===== src/rtl/uart_rx_fsm.sv =====
// uart_rx_fsm: oversampled UART receiver, start + DATA_BITS (LSB first) + stop.
// Define UART_RX_PARITY_EN to expect an even-parity bit between the data and stop bits.
module uart_rx_fsm #(
   parameter int OVERSAMPLE = 16,
   parameter int DATA_BITS  = 8
) (
   input  logic                 clk,
   input  logic                 rst,
   input  logic                 rx_en,
   input  logic                 RxD,
   output logic [DATA_BITS-1:0] rx_data,
   output logic                 rx_valid,
   output logic                 framing_err,
   output logic                 parity_err,
   output logic                 busy
);

   localparam int TW = $clog2(OVERSAMPLE);
   localparam int BW = $clog2(DATA_BITS);
   localparam logic [TW-1:0] TICK_MID  = TW'(OVERSAMPLE / 2 - 1);
   localparam logic [TW-1:0] TICK_LAST = TW'(OVERSAMPLE - 1);
   localparam logic [BW-1:0] BIT_LAST  = BW'(DATA_BITS - 1);

   typedef enum logic [3:0] {
      IDLE   = 4'd0,
      START  = 4'd1,
      DATA   = 4'd2,
      PARITY = 4'd3,
      STOP   = 4'd4,
      BREAK  = 4'd5
   } state_t;

   state_t               state_q, state_d;
   logic [3:0]           STATE;
   logic                 rxd_meta_q, rxd_meta_d;
   logic                 rxd_s_q, rxd_s_d;
   logic [TW-1:0]        tick_cnt_q, tick_cnt_d;
   logic [BW-1:0]        bit_cnt_q, bit_cnt_d;
   logic [DATA_BITS-1:0] shift_q, shift_d;
   logic [DATA_BITS-1:0] rx_data_q, rx_data_d;
   logic                 rx_valid_q, rx_valid_d;
   logic                 framing_err_q, framing_err_d;
`ifdef UART_RX_PARITY_EN
   logic                 par_bit_q, par_bit_d;
   logic                 parity_err_q, parity_err_d;
`endif

   always_comb begin
      rxd_meta_d    = RxD;
      rxd_s_d       = rxd_meta_q;
      state_d       = state_q;
      tick_cnt_d    = tick_cnt_q;
      bit_cnt_d     = bit_cnt_q;
      shift_d       = shift_q;
      rx_data_d     = rx_data_q;
      rx_valid_d    = 1'b0;
      framing_err_d = 1'b0;
`ifdef UART_RX_PARITY_EN
      par_bit_d     = par_bit_q;
      parity_err_d  = 1'b0;
`endif
      case (state_q)
         IDLE: begin
            if (!rxd_s_q) begin
               state_d    = START;
               tick_cnt_d = '0;
            end
         end
         // Half a bit into the start bit: a line that is high again was a glitch.
         START: begin
            if (rx_en) begin
               if (tick_cnt_q == TICK_MID) begin
                  tick_cnt_d = '0;
                  if (!rxd_s_q) begin
                     state_d   = DATA;
                     bit_cnt_d = '0;
                  end else begin
                     state_d = IDLE;
                  end
               end else begin
                  tick_cnt_d = tick_cnt_q + 1'b1;
               end
            end
         end
         DATA: begin
            if (rx_en) begin
               tick_cnt_d = tick_cnt_q + 1'b1;
               if (tick_cnt_q == TICK_LAST) begin
                  shift_d = {rxd_s_q, shift_q[DATA_BITS-1:1]};
                  if (bit_cnt_q == BIT_LAST) begin
`ifdef UART_RX_PARITY_EN
                     state_d = PARITY;
`else
                     state_d = STOP;
`endif
                  end else begin
                     bit_cnt_d = bit_cnt_q + 1'b1;
                  end
               end
            end
         end
`ifdef UART_RX_PARITY_EN
         PARITY: begin
            if (rx_en) begin
               tick_cnt_d = tick_cnt_q + 1'b1;
               if (tick_cnt_q == TICK_LAST) begin
                  par_bit_d = rxd_s_q;
                  state_d   = STOP;
               end
            end
         end
`endif
         // Returning to IDLE at mid stop bit leaves half a bit to catch the next start edge.
         STOP: begin
            if (rx_en) begin
               tick_cnt_d = tick_cnt_q + 1'b1;
               if (tick_cnt_q == TICK_LAST) begin
                  tick_cnt_d = '0;
                  if (rxd_s_q) begin
                     rx_data_d  = shift_q;
                     rx_valid_d = 1'b1;
`ifdef UART_RX_PARITY_EN
                     parity_err_d = (^shift_q) ^ par_bit_q;
`endif
                     state_d = IDLE;
                  end else begin
                     framing_err_d = 1'b1;
                     state_d       = BREAK;
                  end
               end
            end
         end
         BREAK: begin
            if (rxd_s_q) begin
               state_d    = IDLE;
               tick_cnt_d = '0;
            end
         end
         default: begin
            state_d    = IDLE;
            tick_cnt_d = '0;
         end
      endcase
   end

   always_ff @(posedge clk) begin
      if (!rst) begin
         rxd_meta_q    <= 1'b1;
         rxd_s_q       <= 1'b1;
         state_q       <= IDLE;
         tick_cnt_q    <= '0;
         bit_cnt_q     <= '0;
         shift_q       <= '0;
         rx_data_q     <= '0;
         rx_valid_q    <= 1'b0;
         framing_err_q <= 1'b0;
`ifdef UART_RX_PARITY_EN
         par_bit_q     <= 1'b0;
         parity_err_q  <= 1'b0;
`endif
      end else begin
         rxd_meta_q    <= rxd_meta_d;
         rxd_s_q       <= rxd_s_d;
         state_q       <= state_d;
         tick_cnt_q    <= tick_cnt_d;
         bit_cnt_q     <= bit_cnt_d;
         shift_q       <= shift_d;
         rx_data_q     <= rx_data_d;
         rx_valid_q    <= rx_valid_d;
         framing_err_q <= framing_err_d;
`ifdef UART_RX_PARITY_EN
         par_bit_q     <= par_bit_d;
         parity_err_q  <= parity_err_d;
`endif
      end
   end

   assign STATE       = state_q;
   assign busy        = (STATE != 4'd0);
   assign rx_data     = rx_data_q;
   assign rx_valid    = rx_valid_q;
   assign framing_err = framing_err_q;
`ifdef UART_RX_PARITY_EN
   assign parity_err  = parity_err_q;
`else
   assign parity_err  = 1'b0;
`endif

endmodule


===== config.mk =====
export PLATFORM = asap7
export DESIGN_NAME = uart_rx_fsm
export DESIGN_NICKNAME = d
export VERILOG_FILES = /design/src/rtl/uart_rx_fsm.sv
export SDC_FILE = /design/constraint.sdc
export NUM_CORES = 1
export LEC_CHECK = 0
export ABC_AREA = 1
export BUFFER_PORTS_ARGS = -buffer_cell BUFx2_ASAP7_75t_R
export CORE_MARGIN = 1
export CORE_UTILIZATION = 64
export CORNER = BC
export DETAILED_ROUTE_END_ITERATION = 7
export PLACE_DENSITY = 0.86
export SYNTH_ARGS = -nofsm -noshare
export SYNTH_HDL_FRONTEND = slang
export SYNTH_SLANG_ARGS = --single-unit
export TNS_END_PERCENT = 50

===== constraint.sdc =====
# times in ps, capacitances in fF
create_clock -name clk -period 420 [get_ports clk]
set_clock_uncertainty 10 [all_clocks]
set_input_delay 21 -clock clk [delete_from_list [all_inputs] [get_ports clk]]
set_output_delay 21 -clock clk [all_outputs]
set_load 3 [all_outputs]

==> results_dict.tcl <==
set metrics [dict create \
    status "complete, no violations" \
    min_period_ps 219 \
    start_util_pct 66.1 \
    overflow 0 \
    startpoint_type "register" \
    coreArea_sq_um 38.9 \
    netlist_top_cells_area "DFFHQNx1 34%, AOI21x1 10%, OA21x2 7.9%" \
    clkSlewWorstSetupHoldPaths_ps 23 \
    vdd_drop_max_mv 3.31 \
    use_m4_pct 2.18 \
    final_util_pct 73.0 \
    fillers 211 \
    setup_viol 0 \
    drive_gt1_share_pct 30.8 \
    antenna_cells 0 \
    ctsHtreeMaxLevel 2 \
    r2r-end "bit_cnt_q[0]" \
    worstSetupPathType "reg -> reg" \
    worst_pin_slew_ps 115 \
    syn2layout_area_growth_pct 10.5 \
    via_per_inst 6.09 \
    finalHoldViolations 0 \
    worstPathArrival_ps 234 \
    finalSetupTns_ps 0 \
    io_pins 16 \
    crit_required_ps 435 \
    first_pass_iters 2 \
    ys_types 28 \
    slowest_delay_ps 75 \
    cts_root_buf "BUFx2" \
    r2r_start "STATE[2]" \
    fin_nets 224 \
    cp_slowest_cell "DFFHQNx1" \
    dp_hpwl_um 300 \
    max-slew-margin-rel_pct 64.0 \
    finalCritPeriodShare_pct 52.1 \
    crit_chain "NAND2x2, NOR2x2, NAND2x2, INVx3, OAI21x1, OAI21x1, AOI21x1" \
    grt_usage_pct 7.44 \
    ctsResizeCount 0 \
    critPathMaxFanout 8 \
    rows 23 \
    use_m2_pct 15.7 \
    synth_cells 204 \
    gp_congestion 0.506 \
    synth.largest_area_cell "DFFHQNx1" \
    synth_seq_cells 30 \
    worstHoldPathType "in -> reg" \
    synth_seq_area_share_pct 34.0 \
    cts_buffers 5 \
    regArea_sq_um 8.75 \
    rsz0062_at_grt "no" \
    vias 1627 \
    first_global_vias 1569 \
    p_per_area_nw_per_um2 9310 \
    dieArea_sq_um 69.5 \
    drt-wirelength-per-cell_um 1.41 \
    critPathCaptureType "register" \
    hold_end "rxd_s_q" \
    synth_warnings 1 \
    die_height_um 8.34 \
    clock-sinks 30 \
    grt_pass1_wl_um 654 \
    antenna_left 0 \
    syn_avg_cell_area_sq_um 0.126 \
    clock.fmax_mhz 4570 \
    io_buffers 14 \
    power.total_uw 264 \
    routed_wl_um 377 \
    grt_max_degree 19 \
    slew_viol_final 0 \
    ff2ff_setup_slack_ps 201 \
    multi_input_area_sq_um 14.1 \
    synth_top_area_share_pct 34.0 \
    grt.busiest_layer "M3" \
    m3_usage_pct 15.9 \
    clock_latency_ps 37 \
    worstHoldPathCells 3 \
    synth_nets 208 \
    drt-initial-drc-count 15 \
    leakagePower_uw 0.0179 \
    die_w_um 8.34 \
    maxCapViolations 0 \
    drc_errors 0 \
    netlist_area_sq_um 25.7 \
    hold_start "rst" \
    clk_path_buf_depth 2 \
    tritoncts "done" \
    r2r_cells 7 \
]
## sequential cells by signal, summed over array words and instances (netlist names)
name         count
STATE            3
bit_cnt_q        3
framing_err      1
rx_data          8
rx_valid         1
rxd_meta_q       1
rxd_s_q          1
shift_q          8
tick_cnt_q       4
## per-stage QoR
stage | setup WS [ps] | std cells | cell area [sq um] | hold slack (ps)
after floorplan | 231 | 204 | 25.7 | 11.7
after global placement | 205 | 256 | 27.0 | 21.0
after detailed placement | 201 | 256 | 27.0 | 21.4
after CTS | 202 | 267 | 28.4 | 2.31
after global routing | 193 | 267 | 28.4 | 2.99
final | 201 | 267 | 28.4 | 2.75
## critical path: cells and delay by family (launching register included)
family,cells,cell delay [ps]
DFF,1,75
and+or+nand+nor,3,67
AOI/OAI and AO/OA,3,43
buffers and inverters,1,10
## Yosys cell counts, drive strengths merged
cell and count:
AO21 13, OR3 3, OAI21 14, AOI21 22, BUF 8, NOR3 1
TIELO 1, NOR2 19, NAND3 6, DFFHQN 30, AND4 1, NAND2 18
INV 35, OA21 20, OR2 1, AND3 10, XOR2 2
## where the power goes
part	internal [uW]	leakage (uW)	switching (uW)
Clock	69.2	0.000989	39.5
Combinational	13.9	0.0121	28.9
Sequential	109	0.00489	4.02
## cell usage in the layout, fill, tap and decap left out, types with 2 or more instances in the layout
cell type  netlist  layout
AND3x1          10      10
AO21x1          13      13
AOI21x1         22      22
BUFx2            3      22
DFFHQNx1        30      30
INVx1           26      26
INVx2            4       4
INVx3            4       4
NAND2x1         13      13
NAND2x2          5       5
NAND3x1          5       5
NOR2x1          14      14
NOR2x2           5       5
OA21x2          20      20
OAI21x1         14      14
OR3x1            3       3
XOR2x2           2       2
## how the worst max path moves through the flow
stage / startpoint / end / slack (ps)
2_1_floorplan: tick_cnt_q[0] / rx_data[0] / 231
4_1_cts: STATE[2] / rx_data[7] / 202
3_3_place_gp: STATE[2] / rx_data[5] / 205
3_5_place_dp: STATE[2] / rx_data[7] / 201
5_1_grt: STATE[2] / rx_data[0] / 193
6_report: STATE[2] / bit_cnt_q[0] / 201
## final cells by class
| class | instances | area share (%) |
|---|---|---|
| inverters | 35 | 6.26 |
| clock buffers | 8 | 4.06 |
| well taps | 46 | 4.72 |
| repair buffers | 17 | 4.36 |
| multi-input cells | 130 | 49.6 |
| flip-flops and latches | 30 | 30.8 |
| tie cells | 1 | 0.154 |
## layer usage
layer	wire length, um	vias up
M7	0	-
M6	0	0
M5	8	0
M4	31	13
M3	193	83
M2	144	843
M1	-	688
## cells by family after synthesis
kind of cell / synth area share (%)
DFF: 34.0
buffers and inverters: 10.9
xor gates and xnor gates: 1.25
other: 0.170
and+or+nand+nor: 24.9
AOI/OAI and AO/OA: 28.7
## what timing repair did
item | in CTS | in global routing
setup buffers | 0 | 0
hold endpoints to repair | 12 | 0
hold buffers | 3 | 0
No activity file was read; power rests on OpenSTA's default activity.
